**config.mk**
```make
export PLATFORM = ihp-sg13g2
export DESIGN_NAME = shift_sub_divider
export DESIGN_NICKNAME = d
export VERILOG_FILES = /design/src/rtl/shift_sub_divider.sv
export SDC_FILE = /design/constraint.sdc
export NUM_CORES = 1
export LEC_CHECK = 0
export ABC_AREA = 1
export BUFFER_PORTS_ARGS = -buffer_cell sg13g2_buf_2
export CAP_MARGIN = 20
export CORE_MARGIN = 30
export CORE_UTILIZATION = 61
export CTS_CLUSTER_DIAMETER = 100
export DETAILED_ROUTE_END_ITERATION = 10
export PLACE_DENSITY = 0.86
export SKIP_CTS_REPAIR_TIMING = 1
export SYNTH_ARGS = -nofsm -noshare
export SYNTH_HDL_FRONTEND = slang
export SYNTH_SLANG_ARGS = --single-unit
```
**constraint.sdc**
```tcl
create_clock -name clk -period 2.7 [get_ports clk]
set_input_delay 0.27 -clock clk [delete_from_list [all_inputs] [get_ports clk]]
set_output_delay 0.27 -clock clk [all_outputs]
set_load 0.005 [all_outputs]
```
**src/rtl/shift_sub_divider.sv**
```systemverilog
// shift_sub_divider: sequential restoring divider, one quotient bit per
// shift/subtract pair, with start/done handshake and divide-by-zero flag.
module shift_sub_divider #(
   parameter int N = 4
) (
   input  logic         clk,
   input  logic         reset,
   input  logic         start,
   input  logic [N-1:0] dividend,
   input  logic [N-1:0] divisor,
   output logic [N-1:0] quotient,
   output logic [N-1:0] remainder,
   output logic         busy,
   output logic         done,
   output logic         dbz
);

   localparam int CW = $clog2(N + 1);

   localparam logic [2:0] S_IDLE  = 3'd0;
   localparam logic [2:0] S_LOAD  = 3'd1;
   localparam logic [2:0] S_SHIFT = 3'd2;
   localparam logic [2:0] S_SUB   = 3'd3;
   localparam logic [2:0] S_DONE  = 3'd4;

   logic [2:0]    state_q, state_d;
   logic [N:0]    r_q, r_d;
   logic [N-1:0]  q_q, q_d;
   logic [N-1:0]  d_q, d_d;
   logic [CW-1:0] cnt_q, cnt_d;
   logic [N-1:0]  quo_q, quo_d;
   logic [N-1:0]  rem_q, rem_d;
   logic          dbz_q, dbz_d;

   always_comb begin
      state_d = state_q;
      r_d     = r_q;
      q_d     = q_q;
      d_d     = d_q;
      cnt_d   = cnt_q;
      quo_d   = quo_q;
      rem_d   = rem_q;
      dbz_d   = dbz_q;
      case (state_q)
         S_IDLE: begin
            if (start) state_d = S_LOAD;
         end
         S_LOAD: begin
            q_d   = dividend;
            d_d   = divisor;
            r_d   = '0;
            cnt_d = CW'(N);
            dbz_d = 1'b0;
            if (divisor == '0) begin
               state_d = S_DONE;
               dbz_d   = 1'b1;
               quo_d   = '1;
               rem_d   = dividend;
            end else begin
               state_d = S_SHIFT;
            end
         end
         S_SHIFT: begin
            {r_d, q_d} = {r_q[N-1:0], q_q, 1'b0};
            state_d    = S_SUB;
         end
         S_SUB: begin
            // restore is implicit: R and Q keep their shifted values
            if (r_q >= {1'b0, d_q}) begin
               r_d    = r_q - {1'b0, d_q};
               q_d[0] = 1'b1;
            end
            cnt_d = cnt_q - CW'(1);
            if (cnt_q == CW'(1)) begin
               state_d = S_DONE;
               quo_d   = q_d;
               rem_d   = r_d[N-1:0];
            end else begin
               state_d = S_SHIFT;
            end
         end
         S_DONE: begin
            state_d = S_IDLE;
         end
         default: begin
            state_d = S_IDLE;
         end
      endcase
   end

   always_ff @(posedge clk) begin
      if (reset) begin
         state_q <= S_IDLE;
         r_q     <= '0;
         q_q     <= '0;
         d_q     <= '0;
         cnt_q   <= '0;
         quo_q   <= '0;
         rem_q   <= '0;
         dbz_q   <= 1'b0;
      end else begin
         state_q <= state_d;
         r_q     <= r_d;
         q_q     <= q_d;
         d_q     <= d_d;
         cnt_q   <= cnt_d;
         quo_q   <= quo_d;
         rem_q   <= rem_d;
         dbz_q   <= dbz_d;
      end
   end

   assign busy      = (state_q == S_LOAD) || (state_q == S_SHIFT) ||
                      (state_q == S_SUB);
   assign done      = (state_q == S_DONE);
   assign quotient  = quo_q;
   assign remainder = rem_q;
   assign dbz       = dbz_q;

endmodule
```
==> results of run 1 <==
## worst register-to-register path: stages, from the launching register on
cell and delay, ns:
dfrbpq_1 0.23, inv_1 0.07, nor2_2 0.08, o21ai_1 0.10, nand2_1 0.06, nand2_2 0.06
nand2_2 0.05, nand3_1 0.32, nor2_2 0.20, a22oi_1 0.11, a21oi_1 0.09
## metrics by stage
step / setup slack, ns / hold WS, ns / area (um2) / power [mW] / std cells
final: 1.21 / 0.199 / 3080 / 1.08 / 227
after global routing: 1.08 / 0.184 / 3080 / 1.12 / 227
after CTS: 1.25 / 0.191 / 3080 / 1.08 / 227
after detailed placement: 1.26 / 0.292 / 3040 / 0.965 / 222
after global placement: 1.26 / 0.292 / 3040 / 0.946 / 222
after floorplan: 1.60 / 0.281 / 2830 / 0.882 / 198
## power by group
group,switching [mW],internal (mW),total (mW)
clock,0.0851,0.0376,0.123
combinational,0.170,0.0903,0.261
sequential,0.0391,0.656,0.695
## flip-flops by register name (all words and copies together), names as in the netlist
name and cells:
quotient 4, dbz 1, remainder 4, state_q 3, d_q 4, cnt_q 3, q_q 4, r_q 5
## synth_stat cells, types with 3 or more instances
cell       n
nand2_2    3
dfrbpq_1  28
inv_1     14
nand2_1   11
nor2_1    16
nand3_1    3
a21oi_1   31
nor3_1    11
o21ai_1   23
inv_4      3
xnor2_1    4
nor2_2     6
a22oi_1    5
## final timing paths
kind              cells past startpoint                  end                 from  slack, ns
setup reg to reg                     10  r_q[1]$_SDFFE_PP0P_  d_q[0]$_SDFFE_PP0P_       1.21
setup / recovery                     10  r_q[1]$_SDFFE_PP0P_  d_q[0]$_SDFFE_PP0P_       1.21
hold reg to reg                       2  r_q[4]$_SDFFE_PP0P_  r_q[4]$_SDFFE_PP0P_       0.32
hold / removal                        2  r_q[4]$_SDFFE_PP0P_                reset       0.20
## logic make-up (layout without fill, tap and decap cells)
kind of cell / after synthesis / in the layout / synth area share (%)
and+or+nand+nor: 55 / 55 / 17.9
buffers and inverters: 22 / 51 / 5.79
other: 1 / 28 / 0.276
xor gates and xnor gates: 4 / 4 / 2.20
AOI/OAI and AO/OA: 61 / 61 / 21.8
DFF: 28 / 28 / 52.1
## placed cells by master, fill, tap and decap left out
cell type	Yosys	final
inv_2	2	2
nand2_1	11	11
nor2_2	6	6
buf_1	2	6
inv_1	14	14
o21ai_1	23	23
nor2b_1	2	2
nand3b_1	1	1
xnor2_1	4	4
nand3_1	3	3
dfrbpq_1	28	28
tiehi	1	28
a221oi_1	1	1
nor2_1	16	16
a21oi_1	31	31
nor3_1	11	11
a22oi_1	5	5
inv_4	3	3
buf_2	0	26
nor4_1	1	1
nand2b_1	1	1
a21o_2	1	1
nand2_2	3	3
## metal layers
layer | GRT usage (%) | share of wire (%) | vias to the layer above
Metal1 | - | - | 692
Metal4 | 0.0293 | 3.7 | 0
Metal2 | 13.3 | 61 | 599
Metal3 | 6.15 | 35 | 50
Metal5 | 0 | 0 | -
## layout make-up
class                   count  area, um2  area share, %
clock buffers               5       45.4           1.47
inverters                  19        123           4.00
multi-input cells         120       1100           35.8
flip-flops and latches     28       1370           44.5
tie cells                  28        203           6.60
repair buffers             27        234           7.60
==> reports/results.txt, run 1 <==
outcome: completed
H-tree lvl count: 2
LEAKAGE: 83.6 nW
initial DRC count: 129
Synth Flop Type: dfrbpq_1
largest net degree at the start of global routing: 9
WL Metal4: 193 um
Via density: 5.91
Cell variety after synth: 23
ratio of cells with drive above 1 in the final layout: 18.1%
WP buf/inv: 1
first-pass GRT wire length: 8450 um
Setup Skew: 0.00674 ns
routed length per instance: 23.2 um
Die W: 126 um
synthesis warning total: 1
worst path cell trace: inv_1 > nor2_2 > o21ai_1 > nand2_1 > nand2_2 > nand2_2 > nand3_1 > nor2_2 > a22oi_1 > a21oi_1
Worst Hold Class: in -> reg
sequential fraction of the synthesis area: 52.1%
PD cells: 350 nW/um2
ANT cells: 0
All-Layer GR Usage: 4.66%
Die Area: 15800 um2
post-DP HPWL: 4290 um
Metal3 wire len: 1860 um
Core ar.: 4190 um2
CTS tree: done
Netlist Area Pre-Place: 2630 um2
via count: 1341
CP arrival: 1.57 ns
Worst EP required: 2.78 ns
TAP cells: 0
slowest CP cell: nand3_1
TNS Setup: 0 ns
Crit Path Max Fanout: 8
Critical Path End Type: flop
Crit Path Class: reg -> reg
slowest stage delay, CP: 0.32 ns
TritonCTS buffer count: 5
fmax: 672 MHz
VDD IR max: 10500 uV
Slew Limit Fails: 0
Area Overhead vs Synth: 16.9%
Routed Metal2 length: 3210 um
TritonCTS Sinks: 28
Layout Utilization: 73.4%
Startpoint Class: flop
Top delay family on crit path: simple AND/OR/NAND/NOR gates
Starting Density: 62.8%
CTS clock-pin slew for the worst setup and hold paths: 0.08 ns
Worst Tran Pin Value: 0.372 ns
Final Wtd Congestion: 0.489
max-fanout violation count: 0
Worst-Skew Late Latency: 0.21 ns
IO buf count: 21
top post-synthesis cells by area: dfrbpq_1 52%, a21oi_1 11%, o21ai_1 7.9%, nor2_1 4.4%, nor3_1 3.8%
period utilization: 55.1%
Rel. slew slack: 85.2%
WL final: 5260 um
clk root buf: buf_2
drc violations: 0
RSZ-0062 raised after global routing: false
Fin. Hold Viols: 0
initial antenna violation count: 0
syn avg cell area: 15.4 um2
min Tclk post-route: 1.49 ns
DRT Pass-1 Iters: 4
top-area cell type share of the netlist area: 52.1%
Bufs on Longest Clock Path: 2
Die Ht: 126 um
IO Count: 22
Synth Register Bits: 28
max_cap viols: 0
Final setup viols: 0
vias in the first global route: 1378
Rows: 17
fin nets: 240
GRT overflow: 0
Gate Count Post-Synth: 171
antenna-violating nets left: 0
# fillers: 199
most area-hungry cell type in the Yosys netlist: dfrbpq_1
Note: power is estimated with default switching activity, not from simulation.
==> run 2: changes to the inputs <==
Settings changed: ABC_AREA 1 to 0, CORE_UTILIZATION 61 to 58, PLACE_DENSITY 0.86 to 0.81.
Clock period 2.7 ns to 1.4 ns, I/O delays scaled along.
==> reports/results.txt, run 2 <==
most common cell in the netlist: dfrbpq_1 (was a21oi_1)
sequential fraction of the synthesis area: 45.1% (was 52.1%)
initial antenna violation count: 0 (unchanged)
DRT Pass-1 Iters: 4 (unchanged)
GRT overflow: 0 (unchanged)
largest net degree at the start of global routing: 9 (unchanged)
Cell variety after synth: 27 (was 23)
max FFs per register: 5 (unchanged)
Rel. slew slack: 87.5% (was 85.2%)
CTS tree: done (unchanged)
ratio of cells with drive above 1 in the final layout: 11.7% (was 18.1%)
TAP cells: 0 (unchanged)
routed length per instance: 22.2 um (was 23.2 um)
CP arrival: 1.36 ns (was 1.57 ns)
commonest cells after routing, fill and taps aside: 28 x dfrbpq_1, 28 x tiehi, 23 x nand2_1 (was 31 x a21oi_1, 28 x dfrbpq_1, 28 x tiehi)
VDD IR max: 4270 uV (was 10500 uV)
Synth Register Bits: 28 (unchanged)
TritonCTS Sinks: 28 (unchanged)
placement-stage cell area: 3480 um2 (was 3040 um2)
PD cells: 476 nW/um2 (was 350 nW/um2)
clk root buf: buf_4 (was buf_2)
top post-synthesis cells by area: dfrbpq_1 45%, a21oi_1 6.3%, o21ai_1 6.0%, nand2_1 5.5%, a221oi_1 5.2% (was dfrbpq_1 52%, a21oi_1 11%, o21ai_1 7.9%, nor2_1 4.4%, nor3_1 3.8%)
RSZ-0062 raised after global routing: false (unchanged)
post-DP HPWL: 4900 um (was 4290 um)
Bufs on Longest Clock Path: 2 (unchanged)
synthesis warning total: 1 (unchanged)
Worst Hold Class: in -> reg (unchanged)
cell area after layout: 3570 um2 (was 3080 um2)
LEAKAGE: 111 nW (was 83.6 nW)
initial DRC count: 122 (was 129)
All-Layer GR Usage: 4.80% (was 4.66%)
Via density: 6.02 (was 5.91)
Worst-Skew Late Latency: 0.20 ns (was 0.21 ns)
# fillers: 277 (was 199)
Setup Skew: 0.00768 ns (was 0.00674 ns)
WL final: 6070 um (was 5260 um)
Core ar.: 5170 um2 (was 4190 um2)
syn avg cell area: 14.4 um2 (was 15.4 um2)
fmax: 770 MHz (was 672 MHz)
Slew Limit Fails: 0 (unchanged)
Gate Count Post-Synth: 211 (was 171)
max_cap viols: 0 (unchanged)
via count: 1643 (was 1341)
Crit Path Class: reg -> reg (unchanged)
TNS Setup: 0 ns (unchanged)
Synth Flop Type: dfrbpq_1 (unchanged)
outcome: completed (unchanged)
first-pass GRT wire length: 9630 um (was 8450 um)
Area Overhead vs Synth: 17.4% (was 16.9%)
antenna-violating nets left: 0 (unchanged)
CTS clock-pin slew for the worst setup and hold paths: 0.05 ns (was 0.08 ns)
top-area cell type share of the netlist area: 45.1% (was 52.1%)
worst path cell trace: nor2b_1 > a221oi_1 > buf_1 > nor2_1 > or4_1 > nand4_1 > a221oi_1 (was inv_1 > nor2_2 > o21ai_1 > nand2_1 > nand2_2 > nand2_2 > nand3_1 > nor2_2 > a22oi_1 > a21oi_1)
fin nets: 286 (was 240)
FF+latch area: 1370 um2 (unchanged)
Worst Tran Pin Value: 0.313 ns (was 0.372 ns)
Critical Path End Type: flop (unchanged)
vias in the first global route: 1618 (was 1378)
IO buf count: 21 (unchanged)
Die Ht: 132 um (was 126 um)
Final Wtd Congestion: 0.512 (was 0.489)
ANT cells: 0 (unchanged)
drc violations: 0 (unchanged)
slowest stage delay, CP: 0.26 ns (was 0.32 ns)
Reg with most FFs: r_q (unchanged)
IO Count: 22 (unchanged)
TritonCTS buffer count: 5 (unchanged)
min Tclk post-route: 1.30 ns (was 1.49 ns)
Netlist Area Pre-Place: 3040 um2 (was 2630 um2)
Worst EP required: 1.46 ns (was 2.78 ns)
Fin. Hold Viols: 0 (unchanged)
multi-input logic area: 1480 um2 (was 1100 um2)
Starting Density: 58.8% (was 62.8%)
most frequent CP cell: a221oi_1
Synth top cells by count: 28 x dfrbpq_1, 23 x nand2_1, 21 x a21oi_1, 20 x o21ai_1, 18 x inv_1 (was 31 x a21oi_1, 28 x dfrbpq_1, 23 x o21ai_1, 16 x nor2_1, 14 x inv_1)
Final setup viols: 0 (unchanged)
Rows: 19 (was 17)
period utilization: 92.8% (was 55.1%)
most area-hungry cell type in the Yosys netlist: dfrbpq_1 (unchanged)
slowest CP cell: dfrbpq_1 (was nand3_1)
Die W: 132 um (was 126 um)
Startpoint Class: flop (unchanged)
H-tree lvl count: 2 (unchanged)
max-fanout violation count: 0 (unchanged)
Crit Path Max Fanout: 8 (unchanged)
Die Area: 17500 um2 (was 15800 um2)
run 2: critical path: cells and delay by family, from the launching register on:
family	cells	cell delay [ns]
and+or+nand+nor	4	0.54
DFF	1	0.26
AOI/OAI and AO/OA	2	0.24
buffers and inverters	1	0.12
run 2: where the power goes:
part | internal [mW] | switching [mW]
clock network | 0.132 | 0.161
registers | 1.14 | 0.0291
logic | 0.0951 | 0.144
total | 1.36 | 0.334
run 2: worst paths after layout:
check	startpoint	end	slack, ns	cells after the start
max	r_q[1]$_SDFFE_PP0P_	r_q[1]$_SDFFE_PP0P_	0.10	7
min	reset	quotient[3]$_SDFFE_PP0P_	0.1	2
max reg2reg	r_q[1]$_SDFFE_PP0P_	r_q[1]$_SDFFE_PP0P_	0.10	7
min reg2reg	remainder[3]$_SDFFE_PP0P_	remainder[3]$_SDFFE_PP0P_	0.30	2
run 2: cells by family (layout without fill, tap and decap cells):
family | count (synthesis) | count (layout) | share of synthesized area, %
buffers and inverters | 29 | 64 | 6.20
AO/OA/AOI/OAI | 59 | 59 | 20.1
XOR/XNOR | 3 | 3 | 1.43
AND/OR/NAND/NOR | 91 | 91 | 27.0
other | 1 | 28 | 0.239
flip-flops | 28 | 28 | 45.1
run 2: area by class of cell:
class                           count  share of cell area, %
Sequential cell                    28                   38.4
Timing Repair Buffer               41                   9.65
Multi-Input combinational cell    153                   41.5
Inverter                           18                   2.74
Clock buffer                        5                   2.03
Tie cell                           28                   5.69
run 2: metrics by stage:
step / setup slack, ns / hold slack [ns] / instances / total power, mW / util (%)
2_1_floorplan: 0.215 / 0.246 / 238 / 1.34 / -
3_3_place_gp: 0.141 / 0.289 / 267 / 1.41 / 67.4
3_5_place_dp: 0.126 / 0.292 / 267 / 1.41 / 67.4
4_1_cts: 0.0995 / 0.0921 / 272 / 1.70 / 68.8
5_1_grt: 0.00764 / 0.0901 / 273 / 1.76 / 69.1
6_report: 0.101 / 0.0989 / 273 / 1.70 / 69.1
run 2: metal layers:
layer	track usage, %	routed length (um)
Metal2	13.2	3420
Metal3	6.68	2340
Metal4	0.0785	312
Metal5	0	0
==> run 3: changes to the inputs <==
--- a/config.mk
+++ b/config.mk
@@ -14,3 +14,3 @@
 export DETAILED_ROUTE_END_ITERATION = 10
-export PLACE_DENSITY = 0.81
+export PLACE_DENSITY = 0.89
 export SKIP_CTS_REPAIR_TIMING = 1
==> constraint.sdc (replaced) <==
create_clock -name clk -period 1.4 [get_ports clk]
set_input_delay 0.21 -clock clk [delete_from_list [all_inputs] [get_ports clk]]
set_output_delay 0.21 -clock clk [all_outputs]
set_load 0.005 [all_outputs]
==> reports/results.txt, run 3 (synthesized netlist as in run 2, its figures left out) <==
DRT Pass-1 Iters: 4 (unchanged)
Via density: 6.22 (was 6.02)
PD cells: 476 nW/um2 (about the same)
PnR Total Power: 1.69 mW (was 1.70 mW)
period utilization: 95.7% (was 92.8%)
outcome: completed (unchanged)
RSZ-0062 raised after global routing: false (unchanged)
Metal3 wire len: 2300 um (was 2340 um)
WL final: 6070 um (unchanged)
Area Overhead vs Synth: 16.9% (was 17.4%)
max-fanout violation count: 0 (unchanged)
Rows: 19 (unchanged)
ratio of cells with drive above 1 in the final layout: 11.8% (was 11.7%)
Final Wtd Congestion: 0.499 (was 0.512)
Worst-Skew Late Latency: 0.20 ns (about the same)
Setup Skew: 0.00341 ns (was 0.00768 ns)
GRT overflow: 0 (unchanged)
Startpoint Class: flop (unchanged)
H-tree lvl count: 2 (unchanged)
min Tclk post-route: 1.34 ns (was 1.30 ns)
max FFs per register: 5 (unchanged)
TAP cells: 0 (unchanged)
Critical Path End Type: flop (unchanged)
Die Area: 17500 um2 (unchanged)
fin nets: 285 (was 286)
ANT cells: 0 (unchanged)
CTS clock-pin slew for the worst setup and hold paths: 0.05 ns (about the same)
Worst Tran Pin Value: 0.274 ns (was 0.313 ns)
largest net degree at the start of global routing: 9 (unchanged)
LEAKAGE: 116 nW (was 111 nW)
fmax: 746 MHz (was 770 MHz)
initial antenna violation count: 0 (unchanged)
WL Metal4: 537 um (was 312 um)
CTS tree: done (unchanged)
clk root buf: buf_4 (unchanged)
Core ar.: 5170 um2 (unchanged)
TNS Setup: 0 ns (unchanged)
IO Count: 22 (unchanged)
Final setup viols: 0 (unchanged)
vias in the first global route: 1645 (was 1618)
max_cap viols: 0 (unchanged)
Fin. Hold Viols: 0 (unchanged)
Crit Path Max Fanout: 8 (unchanged)
Die W: 132 um (unchanged)
Bufs on Longest Clock Path: 2 (unchanged)
Worst EP required: 1.45 ns (was 1.46 ns)
antenna-violating nets left: 0 (unchanged)
first-pass GRT wire length: 9760 um (was 9630 um)
Die Ht: 132 um (unchanged)
via count: 1692 (was 1643)
Crit Path Class: reg -> reg (unchanged)
Starting Density: 58.8% (unchanged)
TritonCTS buffer count: 5 (unchanged)
drc violations: 0 (unchanged)
Rel. slew slack: 89.1% (was 87.5%)
Reg with most FFs: r_q (unchanged)
commonest cells after routing, fill and taps aside: 28 x dfrbpq_1, 28 x tiehi, 23 x nand2_1, 23 x buf_2 (was 28 x dfrbpq_1, 28 x tiehi, 23 x nand2_1)
IO buf count: 21 (unchanged)
routed length per instance: 22.3 um (was 22.2 um)
TritonCTS Sinks: 28 (unchanged)
CP arrival: 1.39 ns (was 1.36 ns)
Slew Limit Fails: 0 (unchanged)
initial DRC count: 134 (was 122)
All-Layer GR Usage: 4.87% (was 4.80%)
VDD IR max: 5080 uV (was 4270 uV)
post-DP HPWL: 4900 um (about the same)
Worst Hold Class: in -> reg (unchanged)
Routed Metal2 length: 3230 um (was 3420 um)
Layout Utilization: 68.8% (was 69.1%)
[run 3: report_power, final]
group | internal, mW | total (mW) | switching, mW
sequential | 1.14 | 1.17 | 0.0302
clock | 0.132 | 0.290 | 0.158
combinational | 0.0936 | 0.236 | 0.142
total | 1.36 | 1.69 | 0.330
[run 3: through the flow]
step	instance area, um2	std cells	hold slack, ns	setup WS (ns)
after CTS	3540	271	0.183	0.0953
after global routing	3560	272	0.185	0.00544
after detailed placement	3470	266	0.292	0.116
after global placement	3470	266	0.288	0.156
after floorplan	3240	238	0.278	0.215
final	3560	272	0.191	0.0601
[run 3: worst max-delay path, cell delays in order, from the launching register on]
cell	delay [ns]
dfrbpq_1	0.26
nor2b_1	0.17
o21ai_1	0.16
a221oi_1	0.22
buf_1	0.15
a21oi_1	0.09
a221oi_1	0.16
[run 3: layout make-up]
class	instances	area, um2
fillers	255	1610
inverters	18	98.0
repair buffers	40	332
clock buffers	5	72.6
multi-input cells	153	1480
flip-flops and latches	28	1370
tie cells	28	203
[run 3: final timing paths]
path                  startpoint                   endpoint  slack [ns]  cells past startpoint
max          r_q[1]$_SDFFE_PP0P_  remainder[0]$_SDFFE_PP0P_        0.06                      6
min                   divisor[1]        d_q[1]$_SDFFE_PP0P_        0.19                      3
max reg2reg  r_q[1]$_SDFFE_PP0P_  remainder[0]$_SDFFE_PP0P_        0.06                      6
min reg2reg     dbz$_SDFFE_PP0P_           dbz$_SDFFE_PP0P_        0.31                      2
[run 3: routing by layer]
metal	part of all wire [%]	up-vias	track usage, %
Metal1	-	859	-
Metal2	53	738	13.6
Metal3	38	95	6.60
Metal5	0	-	0
Metal4	8.8	0	0.157
